**src/rtl/exe_operand_bypass.sv**
```systemverilog
// EXE-stage operand bypass: 2-deep result history, operand muxing and load-use stall.
// Optional statistics counters are built only when BYPASS_STATS_EN is defined.
module exe_operand_bypass #(
    parameter int DATA_W  = 32,
    parameter int STATS_W = 16
) (
    input  logic               CLK,
    input  logic               RESET,
    input  logic [DATA_W-1:0]  rs_data_in,
    input  logic [DATA_W-1:0]  rt_data_in,
    input  logic               fwd_exe_rs,
    input  logic               fwd_exe_rt,
    input  logic               fwd_mem_rs,
    input  logic               fwd_mem_rt,
    input  logic [DATA_W-1:0]  alu_result,
    input  logic               exe_writes,
    input  logic               exe_is_load,
    input  logic [DATA_W-1:0]  load_data,
    input  logic               load_valid,
    input  logic               advance,
    output logic [DATA_W-1:0]  op_a,
    output logic [DATA_W-1:0]  op_b,
    output logic               op_valid,
    output logic               stall,
    output logic [STATS_W-1:0] fwd_count,
    output logic [STATS_W-1:0] stall_count
);

    // State bit 0 is pend0 (slot 0 awaiting load data), bit 1 is pend1 (slot 1).
    typedef enum logic [1:0] {
        ST_EMPTY = 2'b00,
        ST_P0    = 2'b01,
        ST_P1    = 2'b10,
        ST_P01   = 2'b11
    } state_t;

    state_t            r_state;
    state_t            w_state_nxt;
    logic [DATA_W-1:0] r_hist0;
    logic [DATA_W-1:0] r_hist1;
    logic              w_pend0;
    logic              w_pend1;
    logic              w_stall;
    logic              w_adv;
    logic              w_new_load;

    assign w_pend0    = r_state[0];
    assign w_pend1    = r_state[1];
    assign w_adv      = advance & ~w_stall;
    assign w_new_load = exe_writes & exe_is_load;

    always_ff @(posedge CLK or negedge RESET) begin
        if (!RESET) begin
            r_state <= ST_EMPTY;
        end else begin
            r_state <= w_state_nxt;
        end
    end

    // A load returning in the same cycle slot 0 shifts out lands directly in slot 1.
    always_comb begin
        w_state_nxt = r_state;
        case (r_state)
            ST_EMPTY: begin
                if (w_adv && w_new_load) w_state_nxt = ST_P0;
            end
            ST_P0: begin
                if (w_adv) begin
                    if (w_new_load) w_state_nxt = load_valid ? ST_P0 : ST_P01;
                    else            w_state_nxt = load_valid ? ST_EMPTY : ST_P1;
                end else if (load_valid) begin
                    w_state_nxt = ST_EMPTY;
                end
            end
            ST_P1: begin
                if (load_valid) w_state_nxt = ST_EMPTY;
            end
            ST_P01: begin
                if (load_valid) w_state_nxt = ST_P0;
            end
            default: w_state_nxt = ST_EMPTY;
        endcase
    end

    always_comb begin
        w_stall  = w_pend1 | (w_pend0 & (fwd_exe_rs | fwd_exe_rt));
        stall    = w_stall;
        op_valid = ~w_stall;
        op_a     = fwd_exe_rs ? r_hist0 : (fwd_mem_rs ? r_hist1 : rs_data_in);
        op_b     = fwd_exe_rt ? r_hist0 : (fwd_mem_rt ? r_hist1 : rt_data_in);
    end

    // Load data is written into the oldest pending slot before any shift is applied.
    always_ff @(posedge CLK or negedge RESET) begin
        if (!RESET) begin
            r_hist0 <= '0;
            r_hist1 <= '0;
        end else if (w_adv) begin
            r_hist1 <= (w_pend0 && load_valid) ? load_data : r_hist0;
            r_hist0 <= exe_is_load ? '0 : alu_result;
        end else if (load_valid) begin
            if (w_pend1) begin
                r_hist1 <= load_data;
            end else if (w_pend0) begin
                r_hist0 <= load_data;
            end
        end
    end

`ifdef BYPASS_STATS_EN
    logic [STATS_W-1:0] r_fwd_count;
    logic [STATS_W-1:0] r_stall_count;
    logic [1:0]         w_fwd_inc;

    function automatic logic [STATS_W-1:0] sat_add(input logic [STATS_W-1:0] base,
                                                   input logic [1:0]         inc);
        logic [STATS_W:0] sum;
        sum = {1'b0, base} + {{(STATS_W - 1){1'b0}}, inc};
        return sum[STATS_W] ? {STATS_W{1'b1}} : sum[STATS_W-1:0];
    endfunction

    assign w_fwd_inc = {1'b0, fwd_exe_rs | fwd_mem_rs} + {1'b0, fwd_exe_rt | fwd_mem_rt};

    always_ff @(posedge CLK or negedge RESET) begin
        if (!RESET) begin
            r_fwd_count   <= '0;
            r_stall_count <= '0;
        end else begin
            if (w_adv)   r_fwd_count   <= sat_add(r_fwd_count, w_fwd_inc);
            if (w_stall) r_stall_count <= sat_add(r_stall_count, 2'd1);
        end
    end

    assign fwd_count   = r_fwd_count;
    assign stall_count = r_stall_count;
`else
    assign fwd_count   = '0;
    assign stall_count = '0;
`endif

endmodule

```
**config.mk**
```make
export PLATFORM = asap7
export DESIGN_NAME = exe_operand_bypass
export DESIGN_NICKNAME = d
export VERILOG_FILES = /design/src/rtl/exe_operand_bypass.sv
export SDC_FILE = /design/constraint.sdc
export NUM_CORES = 1
export LEC_CHECK = 0
export ABC_CLOCK_PERIOD_IN_PS = 220
export BUFFER_PORTS_ARGS = -buffer_cell BUFx2_ASAP7_75t_R
export CORE_MARGIN = 0.5
export CORE_UTILIZATION = 53
export CORNER = BC
export DETAILED_ROUTE_END_ITERATION = 10
export PLACE_DENSITY = 0.88
export SYNTH_ARGS = -nofsm -noshare
export SYNTH_HDL_FRONTEND = slang
export SYNTH_SLANG_ARGS = --single-unit
```
**constraint.sdc**
```tcl
# times in ps, capacitances in fF
create_clock -name CLK -period 220 [get_ports CLK]
set_input_delay 11 -clock CLK [delete_from_list [all_inputs] [get_ports CLK]]
set_output_delay 11 -clock CLK [all_outputs]
set_load 1 [all_outputs]
```
## Word-level counts from Yosys, hierarchy flattened

Index checks and enable logic that the tools add are counted.

| operators by class | value |
|---|---|
| equality and inequality tests | 6 |
| multiplexer cells | 21 |
| bitwise operators | 6 |
| reductions and logical operators | 9 |

Operators with widths:

| operator | number |
|---|---|
| 32-bit 2-to-1 mux | 13 |
| 2-bit 2-to-1 mux | 7 |
| 2-bit case mux with 4 select lines | 1 |
| 2-bit nonzero test | 3 |
| 2-bit == test (second input constant) | 2 |
| 2-bit inequality test (second input constant) | 2 |
| 2-bit AND reduction | 2 |
| 1-bit bitwise AND | 3 |
| 3-bit AND reduction | 1 |
| 2-bit by 1-bit == test with 1-bit output (second input constant) | 1 |
| 1-bit logical AND | 2 |
| 2-bit logical NOT | 1 |
| 2-bit by 1-bit inequality test with 1-bit output (second input constant) | 1 |
| 1-bit OR | 2 |
| 1-bit NOT | 1 |

| word-level totals | value |
|---|---|
| register bits | 66 |
| output and inout port bits | 98 |
| input port bits | 138 |
| logic and storage cells | 45 |

## Longest topological paths before layout

Gate-level depths: netlist of run 1.

| logic depth | value |
|---|---|
| depth in word-level cells | 8 |
| depth in mapped cells | 7 |
| gate-level depth less buffers | 4 |

## Least setup slack after synthesis of run 1

OpenSTA, ideal clock, no wires.

| timing path | value |
|---|---|
| kind | flip-flop to flip-flop |
| start point | register r_state[0] |
| end point | register r_hist1[10] |
| arrival | 167.5 ps |
| period minus slack after synthesis | 182.2 ps |
| setup time | 14.8 ps |
| buffers on the path | 3 |
| setup slack | 37.8 ps |
| cell stages (with the launch flop) | 7 |
| data required time | 205.2 ps |
| path through | DFFASRHQNx1 > BUFx2 > INVx1 > BUFx2 > BUFx2 > AND3x1 > OA31x2 |

| on the way | value |
|---|---|
| word-level cells in the longest chain between the ends | 6 |
| elaborated cells on any way between the ends | 10 |
| those cells by class | mux (2); bitwise (4); reduce/logical (4) |

RTL lines:

| what | RTL line | RTL |
|---|---|---|
| start: declaration | 37 | `state_t r_state;` |
| start signal: assignment | 56 | `r_state <= w_state_nxt;` |
| 1-bit bitwise AND | 86 | `w_stall = w_pend1 \| (w_pend0 & (fwd_exe_rs \| fwd_exe_rt));` |
| 1-bit OR | 86 |  |
| 1-bit NOT | 49 | `assign w_adv = advance & ~w_stall;` |
| 1-bit bitwise AND | 49 |  |
| 2-bit nonzero test (no line) | - |  |
| 2-bit AND reduction (no line) | - |  |
| end signal: assignment | 99 | `r_hist1 <= (w_pend0 && load_valid) ? load_data : r_hist0;` |
| end signal: assignment | 103 | `r_hist1 <= load_data;` |
| end: declaration | 40 | `logic [DATA_W-1:0] r_hist1;` |

Several ways; a longest one is shown, not always the timed one.
A chain may end at the register's enable or synchronous reset.

## Final worst setup path of run 1

| timing path | value |
|---|---|
| start point | register r_state[1] |
| end point | register r_hist1[22] |

| on the way | value |
|---|---|
| word-level cells in the longest chain between the ends | 5 |
| elaborated cells on any way between the ends | 7 |
| those cells by class | mux (1); bitwise (3); reduce/logical (3) |

RTL lines:

| what | RTL line |
|---|---|
| 1-bit OR | 86 |
| 1-bit NOT | 49 |
| 1-bit bitwise AND | 49 |
| 2-bit nonzero test (no line) | - |
| 2-bit AND reduction (no line) | - |

Several ways; a longest one is shown, not always the timed one.

==> metrics.md, run 1 <==
| Metric | Value |
|---|---|
| R2R depth | `5` |
| Slew Limit Fails | `0` |
| # rows | `47` |
| Critical path arrival | `238 ps` |
| Ant. Diodes | `0` |
| Least-Margin Pin Slew | `119 ps` |
| Final core utilization | `70.8%` |
| DR WL/cell | `2.19 um` |
| TritonCTS Buffers | `9` |
| Non-filler instance count after layout | `around 1,200` |
| Terminus of the critical flop-to-flop path | `r_hist1[22]` |
| Maximum VDD drop | `about 4.2 mV` |
| Clock Latency Late Sink | `46 ps` |
| Post-CTS Setup Bufs | `0` |
| Synth area leader | `DFFASRHQNx1` |
| Data required time at the worst endpoint | `253 ps` |
| Largest net degree at the start of global routing | `67` |
| Die X | `13.8 um` |
| CP Max Fanout | `21` |
| Flop-to-flop setup slack | `15 ps` |
| RSZ-0062 raised after global routing | `no` |
| Setup Skew | `2.76 ps` |
| Hold Path Depth | `4` |
| Synth cell types | `22` |
| Hold Crit Class | `input pin to register` |
| Max-cap violations | `0` |
| Final worst slack | `~15 ps` |
| Flops & latches, synth | `66` |
| IO Pins | `236` |
| RD Place Congestion | `0.559` |
| Crit Path Category | `register to register` |
| First-pass GRT wire length | `4.01 mm` |
| Power density over the cells | `around 14,000 nW/um^2` |
| # port buffers | `around 200` |
| TritonCTS clock tree | `done` |
| Placed cell count | `1,046` |
| Clock Tree Buf Depth | `2` |
| FILL cells | `between 800 and 900` |
| Routed WL | `2.57 mm` |
| H-tree depth | `3` |
| Area of the multi-input gates | `approximately 51 um^2` |
| Initial core utilization | `53.9%` |
| Post-route minimum period | `~210 ps` |
| Synth Instances | `720` |
| Pre-Repair DR Iteration Count | `4` |
| Clock Tree Root | `BUFx4` |
| YS warnings | `1` |
| DRC violations left | `0` |
| Slew HR | `62.8%` |
| Critical hold path startpoint | `load_data[13]` |
| Clock transition at path regs | `roughly 18 ps` |
| Dpl ws | `22.4 ps` |
| Vias | `9,006` |
| Area growth syn-to-layout | `31.3%` |
| Sequential share of the synthesized area | `28.7%` |
| Total GRT Usage | `16.2%` |
| Die ar. | `191 um^2` |
| Final worst path period share | `93.3%` |
| Hold EP | `r_hist1[13]` |
| Fraction of layout cells with a size suffix above 1 | `43.1%` |
| # setup viols final | `0` |
| Global route overflow | `0` |
| Average cell area after synthesis | `0.121 um^2` |
| Endpoint class of the critical path | `register` |
| Reg2reg start | `r_state[1]` |
| # clock sinks | `66` |
| Setup TNS | `0 ps` |
| Die Ht | `13.8 um` |
| Status | `finished, final reports clean` |
| FF/Latch Area | `25.0 um^2` |
| Post-route ant nets | `0` |
| Top cell type's share of synthesized area | `28.7%` |
| Fmax | `4870 MHz` |
| # nets final | `about 1,200` |
| CORE AREA | `about 160 um^2` |
| DR vias/cell | `7.67` |
| Final hold viol count | `0` |
| Initial DRC count | `313` |
| LEAKAGE | `roughly 58 nW` |
| Largest cells by area after synthesis | `DFFASRHQNx1, AOI21x1, OA211x2` |
| Mapped Area | `roughly 87 um^2` |
| Crit start category | `register` |
| Post-DP HPWL | `~1.8 mm` |
| Via count of the first global-routing pass | `8,422` |
final cells by class:
type                       count  share of cell area [%]
clock inverter                 4                   0.267
timing repair buffer         353                    23.3
inverter                      73                    2.81
tap                           94                    2.39
tie                           98                    3.74
sequential                    66                    21.8
clock buffer                  12                    1.17
multi-input combinational    474                    44.5
cell usage after synthesis:
library cell and number:
OR3x1 26, NAND2x1 65, AND2x2 1, BUFx2 96, OA31x2 24, DFFASRHQNx1 66
AOI21x1 64, AND2x4 1, AO21x1 67, AND4x1 33, TIEHIx1 1, NOR2x1 10
OA211x2 64, INVx1 73, BUFx3 5, NOR2x2 1, AND3x1 81, AO221x1 32
BUFx6f 4, OA21x2 3, OAI21x1 2, TIELOx1 1
cell usage in the layout, fill, tap and decap left out, types with 31 or more instances in the layout:
master / n
BUFx2: 316
AOI21x1: 64
NAND2x1: 65
TIELOx1: 32
BUFx3: 31
AO21x1: 67
DFFASRHQNx1: 66
INVx1: 71
AND3x1: 81
AND4x1: 33
OA211x2: 64
AO221x1: 32
TIEHIx1: 66
repair_timing:
action	CTS	global route
resized for setup	0	0
hold buffers	111	1
endpoints found under the hold margin	131	2
critical path, cell delays in order (launching register included):
cell and delay (ps):
DFFASRHQNx1 51, INVx1 17, AND2x2 36, NOR2x1 16, BUFx3 31, OA31x2 33
routing by layer:
metal,vias up,routed length [um],GRT usage [%]
M7,-,0,0
M6,0,0,0
M5,0,126,4.99
M4,196,446,4.13
M3,1060,1250,33.2
M2,4574,742,36.5
M1,3176,-,-
power breakdown:
part	total (mW)	internal [mW]	switching, mW
Combinational	0.695	0.366	0.329
Sequential	0.535	0.449	0.0862
Clock	0.327	0.154	0.173
state kept, by name (all words and copies together), names as in the netlist:
name,count
r_hist0,32
r_state,2
r_hist1,32
cell families (layout without fill, tap and decap cells):
logic type,after synthesis,count (layout),share of synthesized area [%]
other,2,98,0.100
flip-flops,66,66,28.7
AO/OA/AOI/OAI,256,256,35.8
AND/OR/NAND/NOR,218,218,22.5
buffers and inverters,178,442,12.9
worst max path at each step:
stage / from / endpoint / cells past startpoint
final: r_state[1] / r_hist1[22] / 5
after global routing: r_state[1] / r_hist1[22] / 5
after CTS: r_state[1] / r_state[0] / 7
after detailed placement: r_state[1] / r_hist1[7] / 5
after global placement: r_state[1] / r_hist1[7] / 5
after floorplan: r_state[0] / r_hist1[10] / 6
per-stage QoR:
stage / power, mW / cell area [um^2] / hold slack (ps)
after floorplan: 0.998 / 91.4 / -5.90
after global placement: 1.17 / 105 / 29.7
after detailed placement: 1.18 / 105 / 29.8
after CTS: 1.54 / 114 / 2.46
after global routing: 1.60 / 115 / 1.81
final: 1.56 / 115 / 3.95
No activity file was read; power rests on OpenSTA's default activity.
==> inputs of run 2 (changes only) <==
--- a/config.mk
+++ b/config.mk
@@ -5,6 +5,7 @@
 export SDC_FILE = /design/constraint.sdc
 export NUM_CORES = 1
 export LEC_CHECK = 0
+export ABC_AREA = 0
 export ABC_CLOCK_PERIOD_IN_PS = 220
 export BUFFER_PORTS_ARGS = -buffer_cell BUFx2_ASAP7_75t_R
 export CORE_MARGIN = 0.5
@@ -12,6 +13,7 @@
 export CORNER = BC
 export DETAILED_ROUTE_END_ITERATION = 10
 export PLACE_DENSITY = 0.88
+export REMOVE_ABC_BUFFERS = 1
 export SYNTH_ARGS = -nofsm -noshare
 export SYNTH_HDL_FRONTEND = slang
 export SYNTH_SLANG_ARGS = --single-unit
==> run 2 against run 1 <==
Core utilization up 0.35 points. Clock skew up 0.42 ps. Non-clock buffer count up 1. Routed wire length down 3.8%. Sequential share of layout area down 0.11 points. Power up 3.6%. Fmax down 2.6%. Die area unchanged. Critical path depth up 2. Worst hold slack worse by 1.7 ps. Final area up 0.50%.
==> metrics.md, run 2 (synthesis gave the netlist of run 1 again) <==
| Metric | Value |
|---|---|
| Power density over the cells | `14,000 nW/um^2` |
| Crit Path Category | `register to register` |
| Routed WL | `2.47 mm` |
| Data required time at the worst endpoint | `252 ps` |
| Total power | `1.61 mW` |
| Hold Crit Class | `input pin to asynchronous set/reset pin` |
| Clock Latency Late Sink | `between 40 and 50 ps` |
| Slew Limit Fails | `0` |
| Die X | `13.8 um` |
| Placement Cell Area | `~100 um^2` |
| Setup Skew | `~3.2 ps` |
| Design Area, Final | `115 um^2` |
| Vias | `8,804` |
| Post-CTS resize count | `0` |
| RSZ-0062 raised after global routing | `no` |
| Crit start category | `register` |
| Endpoint class of the critical path | `register` |
| Initial DRC count | `around 340` |
| # rows | `47` |
| Die Ht | `approximately 14 um` |
| Total GRT Usage | `about 16%` |
| FILL cells | `around 840` |
| Critical path arrival | `243 ps` |
| # nets final | `approximately 1,200` |
| Clock transition at path regs | `16 ps` |
| DR WL/cell | `2.10 um` |
| Fraction of layout cells with a size suffix above 1 | `43.1%` |
| H-tree depth | `3` |
| Post-DP HPWL | `1.73 mm` |
| Most common cell after layout, fill and taps aside | `BUFx2` |
| Post-route minimum period | `around 210 ps` |
| CP Max Fanout | `15` |
| M2 wire length | `between 600 and 700 um` |
| LEAKAGE | `58.3 nW` |
| DR WL M3 | `1.23 mm` |
| Largest registers | `r_hist0 x32, r_hist1 x32, r_state x2` |
| Least-Margin Pin Slew | `around 110 ps` |
| Max-cap violations | `0` |
| # port buffers | `203` |
| Initial core utilization | `53.9%` |
| Maximum VDD drop | `between 4 and 5 mV` |
| Most frequent cells in the layout | `BUFx2, AND3x1, INVx1` |
| Status | `finished, final reports clean` |
| Area growth syn-to-layout | `31.9%` |
| Via count of the first global-routing pass | `~8,400` |
| DRC violations left | `0` |
| Clock Tree Buf Depth | `2` |
| Largest net degree at the start of global routing | `39` |
| Global route overflow | `0` |
| M4 wire length | `407 um` |
| # clock sinks | `66` |
| Setup TNS | `0 ps` |
| Die ar. | `191 um^2` |
| DR vias/cell | `about 7.5` |
| TritonCTS clock tree | `done` |
| Ant. Diodes | `0` |
| Clock Tree Root | `BUFx4` |
| Slew HR | `65.7%` |
| First-pass GRT wire length | `3.90 mm` |
| Final worst path period share | `95.7%` |
| Post-route ant nets | `0` |
| RD Place Congestion | `0.565` |
| Fmax | `~4700 MHz` |
| Area of the multi-input gates | `50.9 um^2` |
| # setup viols final | `0` |
| CORE AREA | `approximately 160 um^2` |
| Pre-Repair DR Iteration Count | `4` |
| Final hold viol count | `0` |
| FF/Latch Area | `25.0 um^2` |
| TritonCTS Buffers | `9` |
| IO Pins | `between 200 and 250` |
==> run 2: final cells by class <==
cell class                      count  share of cell area [%]
Multi-Input combinational cell    474                    44.2
Tie cell                           98                    3.72
Inverter                           73                    2.80
Sequential cell                    66                    21.7
Clock buffer                       16                    1.79
Tap cell                           94                    2.38
Timing Repair Buffer              354                    23.3
==> run 2: path summary, 6_finish.rpt <==
| kind | cells after the start | end | slack (ps) | from |
|---|---|---|---|---|
| worst max-delay path | 7 | r_state[0] | 9 | r_state[1] |
| worst min-delay path | 4 | r_hist0[24] | 2 | RESET |
| worst max register to register | 7 | r_state[0] | 9 | r_state[1] |
| worst min register to register | 2 | r_hist1[31] | 56 | r_hist1[31] |
| max in group asynchronous | 4 | r_hist1[19] | 178 | RESET |
| min in group CLK | 3 | r_state[1] | 3 | load_valid |
==> run 2: per-stage QoR <==
stage          instances  util (%)  setup WS (ps)  hold slack [ps]
5_1_grt             1175      71.2           5.75            0.578
2_1_floorplan        711         -           -150            -5.90
3_3_place_gp        1047      64.8           26.7             29.2
6_report            1175      71.2           9.44             2.23
3_5_place_dp        1047      64.8           23.6             28.6
4_1_cts             1174      71.1           5.61            0.668
==> run 2: critical path, cell delays in order (launching register included) <==
cell and delay, ps:
DFFASRHQNx1 51, AND2x4 18, OA21x2 32, BUFx3 29, AND4x1 25, BUFx2 14, AO21x1 11, BUFx2 13
==> run 2: where the power goes <==
part,switching [mW],leakage (nW),internal (mW)
Combinational,0.322,49.1,0.366
Clock,0.164,1.69,0.231
Sequential,0.0817,7.52,0.449
Total,0.568,58.3,1.05
==> run 2: per-layer routing <==
metal,up-vias,GRT usage (%),part of all wire (%)
M1,3178,-,-
M3,912,32.8,50
M5,0,6.04,5.9
M7,-,0,0
M4,202,3.32,16
M2,4512,34.1,28
M6,0,0,0
==> run 2: what timing repair did <==
| action | CTS | global route |
|---|---|---|
| endpoints found under the setup margin | 0 | 1 |
| endpoints found under the hold margin | 93 | 0 |
| setup buffers | 0 | 1 |
| hold buffers | 111 | 0 |
==> inputs of run 3 (changes only) <==
--- a/config.mk
+++ b/config.mk
@@ -8,9 +8,10 @@
 export ABC_AREA = 0
 export ABC_CLOCK_PERIOD_IN_PS = 220
 export BUFFER_PORTS_ARGS = -buffer_cell BUFx2_ASAP7_75t_R
-export CORE_MARGIN = 0.5
+export CAP_MARGIN = 40
 export CORE_UTILIZATION = 53
 export CORNER = BC
+export CTS_BUF_LIST = BUFx8_ASAP7_75t_R
 export DETAILED_ROUTE_END_ITERATION = 10
 export PLACE_DENSITY = 0.88
 export REMOVE_ABC_BUFFERS = 1
==> run 3 against run 2 <==
Sequential share of layout area is 0.57 points higher. Clock power is essentially flat. Clock skew fell by 0.86 ps. Combinational power decreased by 2%.
==> metrics.md, run 3 (synthesis gave the netlist of run 1 again) <==
| Metric | Value |
|---|---|
| Status | `finished, final reports clean` |
| RD Place Congestion | `roughly 0.58` |
| Maximum VDD drop | `5.11 mV` |
| Slew HR | `63.8%` |
| Crit Path Category | `register to register` |
| Post-DP HPWL | `1.82 mm` |
| CORE AREA | `~160 um^2` |
| Dpl ws | `24.2 ps` |
| Crit start category | `register` |
| DR WL/cell | `2.24 um` |
| Clock Tree Buf Depth | `2` |
| Clock Tree Root | `BUFx8` |
| TritonCTS Buffers | `9` |
| Area growth syn-to-layout | `28.6%` |
| LEAKAGE | `56.2 nW` |
| Largest net degree at the start of global routing | `40` |
| Fmax | `4990 MHz` |
| FILL cells | `857` |
| Slew Limit Fails | `0` |
| TritonCTS clock tree | `done` |
| Die Ht | `around 15 um` |
| Ant. Diodes | `0` |
| Data required time at the worst endpoint | `246 ps` |
| Die X | `14.8 um` |
| Least-Margin Pin Slew | `116 ps` |
| Largest registers | `r_hist0 x32, r_hist1 x32, r_state x2` |
| Design Area, Final | `112 um^2` |
| RSZ-0062 raised after global routing | `no` |
| Pre-Repair DR Iteration Count | `4` |
| Fraction of layout cells with a size suffix above 1 | `40.9%` |
| Placement Cell Area | `104 um^2` |
| Initial core utilization | `53.7%` |
| CP Max Fanout | `29` |
| # setup viols final | `0` |
| Post-route ant nets | `0` |
| Final hold viol count | `0` |
| Clock Latency Late Sink | `41 ps` |
| # rows | `47` |
| Final worst path period share | `91.0%` |
| # port buffers | `203` |
| Die ar. | `220 um^2` |
| Vias | `~8,600` |
| Most common cell after layout, fill and taps aside | `BUFx2` |
| Power density over the cells | `14,300 nW/um^2` |
| # nets final | `between 1,000 and 1,500` |
| Total GRT Usage | `13.7%` |
| Hold Crit Class | `input pin to register` |
| Clock transition at path regs | `12 ps` |
| Post-route minimum period | `~200 ps` |
| Hold_ws | `2.44 ps` |
| Setup Skew | `2.33 ps` |
| H-tree depth | `3` |
| Critical path arrival | `227 ps` |
| Initial DRC count | `224` |
| DRC violations left | `0` |
| IO Pins | `236` |
| Global route overflow | `0` |
| Final worst slack | `~20 ps` |
| # clock sinks | `66` |
| Most frequent cells in the layout | `BUFx2, AND3x1, INVx1` |
| Via count of the first global-routing pass | `7,986` |
| DR vias/cell | `7.58` |
| Endpoint class of the critical path | `register` |
| Max-cap violations | `0` |
| Routed WL | `2.54 mm` |
| First-pass GRT wire length | `3.92 mm` |
-- run 3: report_power, final --
group	internal, mW	leakage, nW	switching (mW)
registers	0.451	7.52	0.0834
clock network	0.215	1.77	0.181
logic	0.353	46.9	0.318
total	1.02	56.2	0.582
-- run 3: worst max-delay path, stage by stage (launching register included) --
cell	delay, ps
DFFASRHQNx1	56
AND2x4	18
OA21x2	19
BUFx3	30
OA21x2	34
AO221x1	22
-- run 3: worst paths after layout --
kind	startpoint	end	slack [ps]	cells past startpoint
min	alu_result[27]	r_hist0[27]	2	4
max reg2reg	r_state[1]	r_hist1[31]	20	5
max	r_state[1]	r_hist1[31]	20	5
min reg2reg	r_hist1[6]	r_hist1[6]	56	2
min in group asynchronous	RESET	r_hist0[31]	7	4
max in group asynchronous	RESET	r_hist0[5]	178	4
-- run 3: area by class of cell --
type | instances | area, um^2 | area share, %
Clock buffer | 10 | 1.75 | 1.56
Clock inverter | 6 | 0.394 | 0.351
Inverter | 73 | 3.22 | 2.87
Multi-Input combinational cell | 474 | 50.9 | 45.4
Sequential cell | 66 | 25.0 | 22.3
Tap cell | 94 | 2.74 | 2.44
Tie cell | 98 | 4.29 | 3.82
Timing Repair Buffer | 316 | 23.9 | 21.3
-- run 3: through the flow --
step / utilization [%] / setup TNS, ps / cells / power, mW
floorplan: - / -7917 / 711 / 0.953
global placement: 64.3 / 0 / 1044 / 1.17
detailed placement: 64.3 / 0 / 1044 / 1.17
CTS: 69.1 / 0 / 1137 / 1.59
global route: 69.1 / 0 / 1137 / 1.65
finish: 69.1 / 0 / 1137 / 1.60
-- run 3: repair_timing --
item                      in CTS  in global routing
hold endpoints to repair      92                  0
hold buffers                  77                  0
resized for setup              0                  0
setup buffers                  0                  0
-- run 3: metal layers --
layer	global-route usage, %	vias to the layer above	routed length (um)
M1	-	3102	-
M2	28.6	4382	739
M3	27.9	927	1230
M4	3.81	206	397
M5	6.62	2	177
M6	0	0	2
M7	0	-	0
